File: src/rtl/instr_fetch_pkg.sv
// Shared definitions for the WISC fetch stage: opcode values, fetch FSM
// encoding and a small decode helper.
package instr_fetch_pkg;

  localparam logic [3:0] OP_HLT = 4'hF;

  typedef enum logic {
    IF_FETCH = 1'b0,
    IF_HALT  = 1'b1
  } if_state_e;

  function automatic logic is_hlt(input logic [15:0] word);
    return (word[15:12] == OP_HLT);
  endfunction

endpackage

File: src/rtl/instr_fetch_if_id_slot.sv
// One-entry IF/ID output register: holds an instruction and its PC+1 for decode.
// Priority: reset, flush, load, consume; otherwise contents are held.
module if_id_slot (
  input  logic        clk_i,
  input  logic        rst_i,
  input  logic        load_i,
  input  logic        flush_i,
  input  logic        consume_i,
  input  logic [15:0] instr_i,
  input  logic [15:0] pc_plus1_i,
  output logic        valid_o,
  output logic [15:0] instr_o,
  output logic [15:0] pc_plus1_o
);

  logic        valid_q;
  logic [15:0] instr_q;
  logic [15:0] pc_plus1_q;

  // Slot register update
  always_ff @(posedge clk_i) begin
    if (rst_i) begin
      valid_q    <= 1'b0;
      instr_q    <= 16'h0000;
      pc_plus1_q <= 16'h0000;
    end else if (flush_i) begin
      valid_q <= 1'b0;
    end else if (load_i) begin
      valid_q    <= 1'b1;
      instr_q    <= instr_i;
      pc_plus1_q <= pc_plus1_i;
    end else if (consume_i) begin
      valid_q <= 1'b0;
    end
  end

  assign valid_o    = valid_q;
  assign instr_o    = instr_q;
  assign pc_plus1_o = pc_plus1_q;

endmodule

File: src/rtl/instr_fetch.sv
// WISC instruction fetch stage: owns the PC, issues word reads to instruction
// memory, feeds decode through a one-entry slot, and stops after HLT drains.
module instr_fetch
  import instr_fetch_pkg::*;
#(
  parameter logic [15:0] RESET_PC = 16'h0000
) (
  input  logic        clk,
  input  logic        rst,
  output logic        imem_req,
  output logic [15:0] imem_addr,
  input  logic        imem_rdy,
  input  logic [15:0] imem_rdata,
  input  logic        id_stall,
  input  logic        redirect,
  input  logic [15:0] redirect_pc,
  output logic        if_valid,
  output logic [15:0] if_instr,
  output logic [15:0] if_pc_plus1,
  output logic        halted
);

  logic [15:0] pc_q;
  if_state_e   state_q;
  logic        halted_q;

  logic        slot_free_s;
  logic        accept_s;
  logic        redirect_s;
  logic        consume_s;
  logic        hlt_leave_s;
  logic [15:0] pc_plus1_s;

  assign slot_free_s = !if_valid || !id_stall;
  assign imem_req    = (state_q == IF_FETCH) && slot_free_s && !redirect && !rst;
  assign imem_addr   = pc_q;
  assign accept_s    = imem_req && imem_rdy;
  // Once halted, downstream redirects can no longer restart the core.
  assign redirect_s  = redirect && !halted_q;
  assign consume_s   = if_valid && !id_stall && !redirect_s;
  assign hlt_leave_s = consume_s && is_hlt(if_instr);
  assign pc_plus1_s  = pc_q + 16'd1;

  // PC, fetch FSM and sticky halt flag
  always_ff @(posedge clk) begin
    if (rst) begin
      pc_q     <= RESET_PC;
      state_q  <= IF_FETCH;
      halted_q <= 1'b0;
    end else if (redirect_s) begin
      pc_q    <= redirect_pc;
      state_q <= IF_FETCH;
    end else begin
      if (accept_s) begin
        pc_q <= pc_plus1_s;
        if (is_hlt(imem_rdata)) begin
          state_q <= IF_HALT;
        end
      end
      if (hlt_leave_s) begin
        halted_q <= 1'b1;
      end
    end
  end

  assign halted = halted_q;

  if_id_slot u_slot (
    .clk_i      (clk),
    .rst_i      (rst),
    .load_i     (accept_s),
    .flush_i    (redirect_s),
    .consume_i  (consume_s),
    .instr_i    (imem_rdata),
    .pc_plus1_i (pc_plus1_s),
    .valid_o    (if_valid),
    .instr_o    (if_instr),
    .pc_plus1_o (if_pc_plus1)
  );

endmodule
File: config.mk
export PLATFORM = asap7
export DESIGN_NAME = instr_fetch
export DESIGN_NICKNAME = d
export VERILOG_FILES = /design/src/rtl/instr_fetch_pkg.sv /design/src/rtl/instr_fetch_if_id_slot.sv /design/src/rtl/instr_fetch.sv
export SDC_FILE = /design/constraint.sdc
export NUM_CORES = 1
export LEC_CHECK = 0
export BUFFER_PORTS_ARGS = -buffer_cell BUFx3_ASAP7_75t_R
export CAP_MARGIN = 25
export CORE_ASPECT_RATIO = 1.1
export CORE_MARGIN = 3
export CORE_UTILIZATION = 57
export CORNER = WC
export DETAILED_ROUTE_END_ITERATION = 6
export PLACE_DENSITY = 0.87
export REMOVE_ABC_BUFFERS = 1
export SYNTH_ARGS = -nofsm -noshare
export SYNTH_HDL_FRONTEND = slang
export SYNTH_SLANG_ARGS = --single-unit
File: constraint.sdc
# times in ps, capacitances in fF
create_clock -name clk -period 1030 [get_ports clk]
set_clock_uncertainty 10 [all_clocks]
set_input_delay 154.5 -clock clk [delete_from_list [all_inputs] [get_ports clk]]
set_output_delay 154.5 -clock clk [all_outputs]
set_load 10 [all_outputs]
* Yosys cells after proc, flatten, opt, wreduce, memory -nomap -nowiden
Index checks and enable logic that the tools add are counted.
** Operators by class
- Bitwise logic cells :: 2
- Add/subtract/negate cells :: 1
- Muxes and demuxes :: 4
- Eq/ne operators :: 2
- Reductions and logical operators :: 21
** Operators with widths (number)
- 16-bit 2-to-1 mux :: 2
- 16-bit by 1-bit adder with 16-bit output (second input constant) :: 1
- 4-bit equality test (second input constant) :: 2
- 1-bit logical AND :: 8
- 1-bit logical NOT :: 6
- 2-bit AND reduction :: 3
- 2-bit nonzero test :: 2
- 1-bit 2-to-1 mux :: 2
- 1-bit NOT :: 2
- 2-bit OR reduction :: 1
- 1-bit logical OR :: 1
** Storage, ports and cells
- Logic and storage cells :: 36
- Input bits :: 37
- Output and inout port bits :: 51
- Bits in registers :: 51

* Logic depth before layout (Yosys ltp)
Gate-level depths: netlist (run 1).
- Depth after elaboration :: 8
- Mapped depth :: 8
- Gate-level depth less buffers :: 6

* Hierarchy
From an unflattened synthesis (run 1), not the netlist that was laid out.
** Second synthesis, totals
- Cells, all modules :: 346
- Area, all modules :: 42.457 µm²
** By module, submodules not included
- if_id_slot :: cells each 181, instances 1, area an instance 23.066 µm², sequential area each 9.623 µm²
- instr_fetch :: cells each 165, instances 1, area an instance 19.391 µm², sequential area each 5.249 µm²

* Worst setup path after synthesis (run 1)
OpenSTA, ideal clock, no wires.
- Path type :: reg-to-output
- Start :: register u_slot.valid_q, in the netlist u_slot.valid_o
- End :: output imem_req
- Arrival :: 357.8 ps
- Buffers on the path :: 1
- Slack :: 507.7 ps
- Data required time :: 865.5 ps
- Cell stages (with the launch flop) :: 5
- Cell sequence :: DFFHQNx1 INVx1 AO211x2 INVx1 BUFx2
** Between the ends
- Longest elaborated chain between the ends :: 5
** Ends and longest elaborated chain
- from (decl) :: line instr_fetch_if_id_slot.sv:16 : logic valid_q;
- from (signal assigned) :: line instr_fetch_if_id_slot.sv:23 : valid_q <= 1'b0;
- from (signal assigned) :: line instr_fetch_if_id_slot.sv:27 : valid_q <= 1'b0;
- from (signal assigned) :: line instr_fetch_if_id_slot.sv:29 : valid_q <= 1'b1;
- 1-bit logical NOT :: line instr_fetch.sv:34 : assign slot_free_s = !if_valid || !id_stall;
- 1-bit logical OR :: line instr_fetch.sv:34
- 1-bit logical AND (3 in series) :: line instr_fetch.sv:35 : assign imem_req = (state_q == IF_FETCH) && slot_free_s && !redirect && !rst;
- to (decl) :: line instr_fetch.sv:10 : output logic imem_req,
Every way passes these cells.

* Worst setup path after layout (run 1)
- Start :: input rst
- End :: register pc_q[13], in the netlist imem_addr[13]
** Between the ends
- Longest elaborated chain between the ends :: 4
** Ends and longest elaborated chain
- from (decl) :: line instr_fetch.sv:9 : input logic rst,
- 1-bit logical NOT :: line instr_fetch.sv:35
- 1-bit logical AND :: line instr_fetch.sv:35
- 1-bit logical AND :: line instr_fetch.sv:37 : assign accept_s = imem_req && imem_rdy;
- 2-bit nonzero test (no source line)
- to (signal assigned) :: line instr_fetch.sv:51 : pc_q <= redirect_pc;
- to (signal assigned) :: line instr_fetch.sv:55 : pc_q <= pc_plus1_s;
- to (decl) :: line instr_fetch.sv:23 : logic [15:0] pc_q;
Several ways; a longest one is shown, not always the timed one.
A chain may end at the register's enable or synchronous reset.

==> results.md, run 1 <==
* Status: finished clean
* Worst Path Arrival at 698 ps
* Largest stage delay on the critical path at 129 ps
* Total power at around 100 µW
* Largest net degree at the start of global routing at 41
* CP Capture Type: flip-flop
* Final Slew Violations at 0
* Crit Path Max Fanout at 26
* Vias per inst at between 6 and 7
* Slew of the pin with the lowest slew margin at between 200 and 250 ps
* Endpoints failing setup at 0
* Die area at approximately 200 µm²
* First-pass GRT wire length at 1.43 mm
* Via Count at 3015
* Wire length per cell at 2.21 µm
* Synth cell types at 25
* Area of the multi-input gates at 16.9 µm²
* Final ANT Viol Nets at 0
* Post_cts resized at 0
* Number of port buffers at 87
* Chip width at 13.7 µm
* DR DRC count at 0
* Worst setup path category: input pin to flip-flop
* WL M4 at 116 µm
* Cells after synthesis at 320
* # Post-CTS Setup Buffers at 0
* Seq cells post-synth at 51
* 1st-pass router iterations at 4
* Top sig layer: M5
* First-iteration detailed-routing DRC count at ~140
* Vias in the first global route at 2788
* Synth warnings at 1
* Primary FF master, synth: DFFHQNx1
* Hold Path Class: input pin to flip-flop
* Register area share after synthesis at 0.396
* GRT overflow at 0
* Worst slack at placement at 300 ps
* Worst Path Required at 1081 ps
* Tcrit/Tclk final at 0.628
* Ranking of synthesized cells by area: DFFHQNx1 (40%), AO21x1 (9.8%), BUFx2 (8.2%)
* CTS root buffer: BUFx2
* Number of diodes at 0
* Final Hold Fails at 0
* FILL cells at 331
* Core area at 62.1 µm²
* RSZ-0062 raised after global routing: no
* Register cell area after layout at 14.9 µm²
* Share of synthesized registers carrying an async set or reset at 0
* Initial Utilization at 0.604
* Fmax at 1.55 GHz
* Slew HR at 0.351
* Share of the synthesized area in the top cell type at 0.396
* Clk buf depth at 2
* Post-Syn Area per Cell at about 0.12 µm²
* Routability congestion estimate at between 0.5 and 0.6
* Hold Slack at 82.2 ps
* Detailed Place HPWL at 757 µm
* CP top delay family: buffers and inverters
* M2 Wirelength at 299 µm
* Clock-pin slew on the worst setup and hold paths at 68 ps
* CTS sink cnt at slightly above 50
* Setup TNS at 0 ps
* Total wire length at 955 µm
* M3 routed WL at 448 µm
* Setup slack after layout at 383 ps
* Hold_buf cts at 0
* Nets at 409
* Clock Latency Late Sink at 87 ps
* PwrDens at 2250 nW/µm²
* Peak VDD IR at 0.626 mV
* Layout cell share with drive strength beyond 1 at 0.410
* Top-level port count at slightly below 90
* Cts bufs inserted at 5
* Buf+Inv Stages, Crit Path at 4
* Area growth syn-to-layout at 18.8%
* Die H at 14.5 µm
* Minimum clock period at approximately 650 ps
* Number of max-cap violations at 0
* Post-synthesis cell area at 37.5 µm²
* Slowest cell on crit path: NAND2x1
* Highest-count cells in the layout ignoring fill and taps: BUFx3 (87), INVx1 (57), DFFHQNx1 (51)
* Number of H-tree levels at 2
* Cell type with the largest total area after synthesis: DFFHQNx1
* Dpl cells at ~430
* CP Launch Type: input pin
* Commonest non-fill, non-tap cell in the layout: BUFx3
* Non-filler cells, final at 433
* All-layer global routing usage at 0.0557
* CTS tree: done
* Std-Cell Rows at 30
* CP cell instances: BUFx3, OR2x2, AO211x2, INVx1, BUFx2, NAND2x1, BUFx2, AO32x1, AO32x1
* P_leak at 0.620 µW
## where the power goes
group / switching, µW / internal (µW) / total (µW)
Combinational: 15.7 / 10.1 / 26.2
Sequential: 1.80 / 48.8 / 50.7
Clock: 14.2 / 8.85 / 23.1
Total: 31.7 / 67.7 / 100
## cells in the mapped netlist (all sizes together) (2+ instances only)
| cell | number |
|---|---|
| OA21 | 9 |
| OA211 | 21 |
| OR4 | 5 |
| AND2 | 17 |
| OAI21 | 5 |
| DFFHQN | 51 |
| OR3 | 10 |
| NAND2 | 9 |
| AO32 | 19 |
| AOI21 | 3 |
| XNOR2 | 3 |
| AO22 | 2 |
| AO21 | 42 |
| AND3 | 5 |
| INV | 58 |
| NOR2 | 7 |
| BUF | 44 |
| OR2 | 4 |
## worst reg2reg max path, stage delays in order (launching register included)
cell,delay (ps)
DFFHQNx1,95
INVx1,32
AO211x2,55
INVx1,15
BUFx2,70
NAND2x1,135
BUFx2,101
AO32x1,56
AO32x1,37
## per-layer routing
| metal | vias up | GRT usage |
|---|---|---|
| M7 | - | 0 |
| M3 | 215 | 0.109 |
| M5 | 0 | 0.0335 |
| M2 | 1572 | 0.101 |
| M1 | 1162 | - |
| M4 | 66 | 0.0302 |
| M6 | 0 | 0 |
## state kept, by name, summed over array words and instances, names as in the netlist
| register | count |
|---|---|
| halted | 1 |
| u_slot.valid_o | 1 |
| state_q | 1 |
| u_slot.pc_plus1_o | 16 |
| imem_addr | 16 |
| u_slot.instr_o | 16 |
## final cells by class
| type | instances | share of cell area |
|---|---|---|
| clock buffer | 7 | 0.0154 |
| timing repair buffer | 89 | 0.174 |
| tap | 60 | 0.0393 |
| clock inverter | 1 | 0.00164 |
| inverter | 58 | 0.0573 |
| sequential | 51 | 0.334 |
| multi-input combinational | 167 | 0.379 |
## final timing paths
kind | slack (ps) | cells past startpoint | startpoint | to
hold reg to reg | 84 | 2 | u_slot.pc_plus1_o[8] | u_slot.pc_plus1_o[8]
hold / removal | 82 | 2 | rst | u_slot.pc_plus1_o[7]
setup reg to reg | 402 | 8 | u_slot.valid_o | imem_addr[13]
setup / recovery | 383 | 9 | rst | imem_addr[13]
## cell families after synthesis
kind of cell | share of synthesized area
xor+xnor | 0.0128
simple gates | 0.148
buf+inv | 0.154
flops | 0.396
compound gates | 0.289
## metrics by stage
| step | util | area, µm² |
|---|---|---|
| after global placement | 0.705 | 43.8 |
| after global routing | 0.717 | 44.6 |
| after floorplan | - | 34.3 |
| final | 0.717 | 44.6 |
| after detailed placement | 0.705 | 43.8 |
| after CTS | 0.717 | 44.6 |
Power figures use the tool's default switching activity.
==> inputs of run 2 (changes only) <==
- CORE_UTILIZATION: 57 -> 48
- PLACE_DENSITY: 0.87 -> 0.78
- clock period: 1030 -> 590 ps (I/O delays scaled with it)
==> results.md, run 2 (synthesis gave the netlist of run 1 again) <==
* Fmax at 1.80 GHz
* Hold Path Class: input pin to flip-flop
* Number of max-cap violations at 0 (unchanged)
* M3 routed WL at 394 µm (-12%)
* First-pass GRT wire length at 1.44 mm (+0.56%)
* Area of the multi-input gates at 16.9 µm² (unchanged)
* Clk buf depth at 2 (unchanged)
* Worst Path Required at 492 ps (-589 ps)
* Vias per inst at 6.63 (-4.8%)
* Register cell area after layout at 14.9 µm² (unchanged)
* Slowest cell on crit path: DFFHQNx1
* WL M4 at 175 µm (+51%)
* RSZ-0062 raised after global routing: no
* P_leak at 0.622 µW (+0.33%)
* FILL cells at 429 (+30%)
* PwrDens at 3860 nW/µm² (+72%)
* 1st-pass router iterations at 4 (unchanged)
* Peak VDD IR at 1.11 mV (+78%)
* All-layer global routing usage at 0.0514 (-0.00434)
* Non-filler cells, final at 441 (+1.8%)
* Setup TNS at 0 ps (unchanged)
* Final ANT Viol Nets at 0 (unchanged)
* Commonest non-fill, non-tap cell in the layout: BUFx3
* Total power at 173 µW (+73%)
* FF-to-FF Start: imem_addr[3]
* Cts bufs inserted at 5 (unchanged)
* Nets at 412 (+0.73%)
* Worst Path Arrival at 457 ps (-240 ps)
* First-iteration detailed-routing DRC count at 78 (-42%)
* Die H at 15.3 µm (+5.3%)
* Dpl cells at 434 (+2.1%)
* Clock Latency Late Sink at 85 ps (about the same)
* Area growth syn-to-layout at 19.6%
* Most used routing layer: M2
* Minimum clock period at 556 ps
* CTS root buffer: BUFx2
* Final Slew Violations at 0 (unchanged)
* Die area at 220 µm² (+11%)
* DR DRC count at 0 (unchanged)
* M4 usage at 0.0399 (+0.00970)
* Worst setup path category: flip-flop to primary output
* Post_cts resized at 0 (unchanged)
* M2 Wirelength at 314 µm (+5.0%)
* Hold Crit Start: imem_rdata[10]
* Top-level port count at 88 (unchanged)
* Slew of the pin with the lowest slew margin at 156 ps (-51.6 ps)
* Core area at 74.6 µm² (+20%)
* Clock-pin slew on the worst setup and hold paths at 69 ps (about the same)
* Cell repeated most along the worst path: INVx1
* Hold_buf cts at 0 (unchanged)
* Number of diodes at 0 (unchanged)
* Std-Cell Rows at 33 (+10%)
* Number of port buffers at 87 (unchanged)
* Number of H-tree levels at 2 (unchanged)
* CTS sink cnt at 51 (unchanged)
* Critical Path Start: u_slot.valid_o
* Tcrit/Tclk final at 0.942
* CP Capture Type: primary output
* Wire length per cell at 2.22 µm (+0.45%)
* Detailed Place HPWL at 768 µm (+1.4%)
* Chip width at 14.4 µm (+5.1%)
* Worst reg2reg setup slack at 94 ps (-308 ps)
* Status: finished clean
* CP cell instances: INVx1, AO211x2, INVx1, BUFx2, BUFx3
* GR Util M2 at 0.0992 (-0.00136)
* Initial Utilization at 0.503 (-0.101)
* Slew HR at 0.512 (+0.161)
* # Post-CTS Setup Buffers at 0 (unchanged)
* Total wire length at 977 µm (+2.3%)
* Endpoints failing setup at 0 (unchanged)
* Final Hold Fails at 0 (unchanged)
* Largest net degree at the start of global routing at 34 (-17%)
* CP Launch Type: flip-flop
* Routability congestion estimate at 0.541 (-0.50%)
* GRT overflow at 0 (unchanged)
* Layout cell share with drive strength beyond 1 at 0.413 (+0.00315)
* Largest stage delay on the critical path at 95 ps (-34 ps)
* M3 Use GR at 0.0857 (-0.0233)
* Highest-count cells in the layout ignoring fill and taps: BUFx3 (87), INVx1 (57), DFFHQNx1 (51)
* Vias in the first global route at 2701 (-3.1%)
* CTS tree: done
* Crit Path Max Fanout at 19 (-27%)
* Via Count at 2922 (-3.1%)
-- run 2: changes by cell type in the layout (fill, tap and decap cells not counted) --
cell | previous run | this run
BUFx2 | 7 | 10
INVx3 | 1 | 0
-- run 2: power by group --
part / total (µW) / internal (µW) / switching, µW / leakage [µW]
Clock: 39.2 / 14.8 / 24.4 / 0.0108
Sequential: 88.4 / 85.2 / 3.13 / 0.136
Combinational: 45.6 / 17.7 / 27.3 / 0.475
-- run 2: cell type report --
type                            count  share of cell area
Multi-Input combinational cell    167               0.376
Sequential cell                    51               0.331
Timing Repair Buffer               92               0.178
Inverter                           58              0.0569
Tap cell                           66              0.0429
Clock buffer                        7              0.0153
-- run 2: worst paths after layout --
kind | to | cells after the start
setup / recovery | imem_req | 5
hold / removal | u_slot.instr_o[10] | 2
setup reg to reg | imem_addr[15] | 5
hold reg to reg | halted | 2
-- run 2: stage by stage --
step	hold WS (ps)	setup slack [ps]	util	area [µm²]
2_1_floorplan	69.8	-145	-	34.3
5_1_grt	17.2	7.75	0.602	44.9
3_5_place_dp	87.7	82.1	0.593	44.2
4_1_cts	26.1	36.1	0.602	44.9
6_report	27.7	34.1	0.602	44.9
3_3_place_gp	84.8	91.1	0.593	44.2
-- run 2: routing by layer --
layer / vias up / part of all wire
M7: - / 0
M6: 0 / 0
M2: 1468 / 0.32
M1: 1167 / -
M4: 53 / 0.18
M5: 0 / 0.095
M3: 234 / 0.40
-- run 2: worst max-delay path: cells and delay by family, from the launching register on --
family	cells	cell delay, ps
compound gates	1	45
buf+inv	4	225
flops	1	95
==> inputs of run 3 (changes only) <==
- RECOVER_POWER: not set -> 50
==> results.md, run 3 (synthesis gave the netlist of run 1 again) <==
* Chip width at 14.4 µm (unchanged)
* Buf+Inv Stages, Crit Path at 4 (unchanged)
* Nets at 412 (unchanged)
* CTS sink cnt at 51 (unchanged)
* Worst setup path category: flip-flop to primary output
* First-iteration detailed-routing DRC count at 73 (-6.4%)
* P_leak at 0.578 µW (-7.1%)
* Pint at 116 µW (-1.2%)
* CP top delay family: buffers and inverters
* Post_cts resized at 0 (unchanged)
* Via Count at 2900 (-0.75%)
* DR DRC count at 0 (unchanged)
* Minimum clock period at 555 ps (-1.13 ps)
* Clock-pin slew on the worst setup and hold paths at 69 ps (about the same)
* Largest stage delay on the critical path at 95 ps (about the same)
* Vias in the first global route at 2701 (unchanged)
* Status: finished clean
* Net Sw Power at 55.0 µW (+0.20%)
* Initial Utilization at 0.503 (unchanged)
* Clk buf depth at 2 (unchanged)
* Crit Path Max Fanout at 19 (unchanged)
* Gate power share at 0.256 (-0.007)
* Die H at 15.3 µm (unchanged)
* Hold Path Class: input pin to flip-flop
* Slew HR at 0.506 (-0.00548)
* FF-to-FF Start: imem_addr[3]
* # Post-CTS Setup Buffers at 0 (unchanged)
* Sw frac at 0.320 (+0.00311)
* Hold_buf cts at 0 (unchanged)
* Slowest cell on crit path: DFFHQNx1
* Design Area, Final at 44.2 µm² (-1.6%)
* Endpoints failing setup at 0 (unchanged)
* Tcrit/Tclk final at 0.940 (-0.00191)
* Commonest non-fill, non-tap cell in the layout: BUFx2
* Clk pwr share at 0.230 (+0.004)
* Final ANT Viol Nets at 0 (unchanged)
* GRT overflow at 0 (unchanged)
* Top-level port count at 88 (unchanged)
* Clock Latency Late Sink at 86 ps (about the same)
* Largest net degree at the start of global routing at 34 (unchanged)
* Slew of the pin with the lowest slew margin at 158 ps (+1.75 ps)
* Vias per inst at 6.58 (-0.75%)
* Std-Cell Rows at 33 (unchanged)
* Number of port buffers at 87 (unchanged)
* CP Capture Type: primary output
* Dpl cells at 434 (unchanged)
* Final Slew Violations at 0 (unchanged)
* Total wire length at 977 µm (unchanged)
* Worst Path Arrival at 456 ps (about the same)
* Non-filler cells, final at 441 (unchanged)
* Wire length per cell at 2.22 µm (unchanged)
* Critical Path Start: u_slot.valid_o
* Fmax at 1.80 GHz (+0.20%)
* Layout cell share with drive strength beyond 1 at 0.413 (unchanged)
* 1st-pass router iterations at 4 (unchanged)
* RSZ-0062 raised after global routing: no
* Die area at 220 µm² (unchanged)
* Cell repeated most along the worst path: INVx1
* Area growth syn-to-layout at 17.8%
* CTS root buffer: BUFx2
* PwrDens at 3890 nW/µm² (+0.80%)
* Cts bufs inserted at 5 (unchanged)
* First-pass GRT wire length at 1.44 mm (unchanged)
* Setup slack after layout at 35.2 ps (+1.13 ps)
* Worst slack at placement at 82.1 ps (unchanged)
* All-layer global routing usage at 0.0514 (unchanged)
* Routability congestion estimate at 0.541 (unchanged)
* CP cell instances: INVx1, AO211x2, INVx1, BUFx2, BUFx3
* Number of H-tree levels at 2 (unchanged)
* Placed cell area at 44.2 µm² (unchanged)
* Peak VDD IR at 1.11 mV (+0.12%)
* CP Launch Type: flip-flop
* Detailed Place HPWL at 768 µm (unchanged)
* Highest-count cells in the layout ignoring fill and taps: BUFx2 (58), INVx1 (57), DFFHQNx1 (51)
* Hold Crit Start: imem_rdata[10]
* Final Hold Fails at 0 (unchanged)
* Number of diodes at 0 (unchanged)
* Number of max-cap violations at 0 (unchanged)
* Core area at 74.6 µm² (unchanged)
* Power share of the sequential group at 0.515 (+0.004)
* Worst Path Required at 492 ps (about the same)
* CTS tree: done
run 3: changes by cell type in the layout (fill, tap and decap cells not counted):
cell | previous run | this run
BUFx3 | 87 | 39
BUFx2 | 10 | 58
run 3: metrics by stage:
stage / utilization / hold slack, ps / setup TNS [ps] / power [µW]
3_3_place_gp: 0.593 / 84.8 / 0 / 137
6_report: 0.592 / 26.7 / 0 / 172
2_1_floorplan: - / 69.8 / -3721 / 123
4_1_cts: 0.602 / 26.1 / 0 / 174
5_1_grt: 0.592 / 17.2 / 0 / 176
3_5_place_dp: 0.593 / 87.7 / 0 / 138
run 3: final timing paths:
kind	end	slack (ps)	cells past startpoint
worst max register to register	imem_addr[15]	95	5
worst min register to register	u_slot.pc_plus1_o[8]	85	2
worst min-delay path	u_slot.instr_o[10]	27	2
worst max-delay path	imem_req	35	5
run 3: worst reg2reg max path, stage by stage (launching register included):
cell and delay, ps:
DFFHQNx1 121, OR5x1 108, OR4x1 99, OR3x1 63
XNOR2x2 48, AO21x1 28
run 3: layout make-up:
type	instances	area, µm²
repair buffers	92	7.28
flip-flops and latches	51	14.9
well taps	66	1.92
multi-input cells	167	16.9
inverters	58	2.55
clock buffers	7	0.685
fillers	447	30.4
run 3: power groups by stage:
stage	registers [µW]	logic, µW	clock network, µW
floorplan	91.3	31.5	0
global placement	91.7	45.8	0
detailed placement	91.7	45.9	0
CTS	88.4	46.0	39.8
global route	88.7	45.8	41.9
finish	88.4	44.0	39.5
run 3: routing by layer:
| layer | wire (µm) | track usage | vias up |
|---|---|---|---|
| M3 | 397 | 0.0857 | 220 |
| M2 | 328 | 0.0992 | 1460 |
| M6 | 0 | 0 | 0 |
| M5 | 91 | 0.0310 | 0 |
| M4 | 158 | 0.0399 | 53 |
| M7 | 0 | 0 | - |
| M1 | - | - | 1167 |
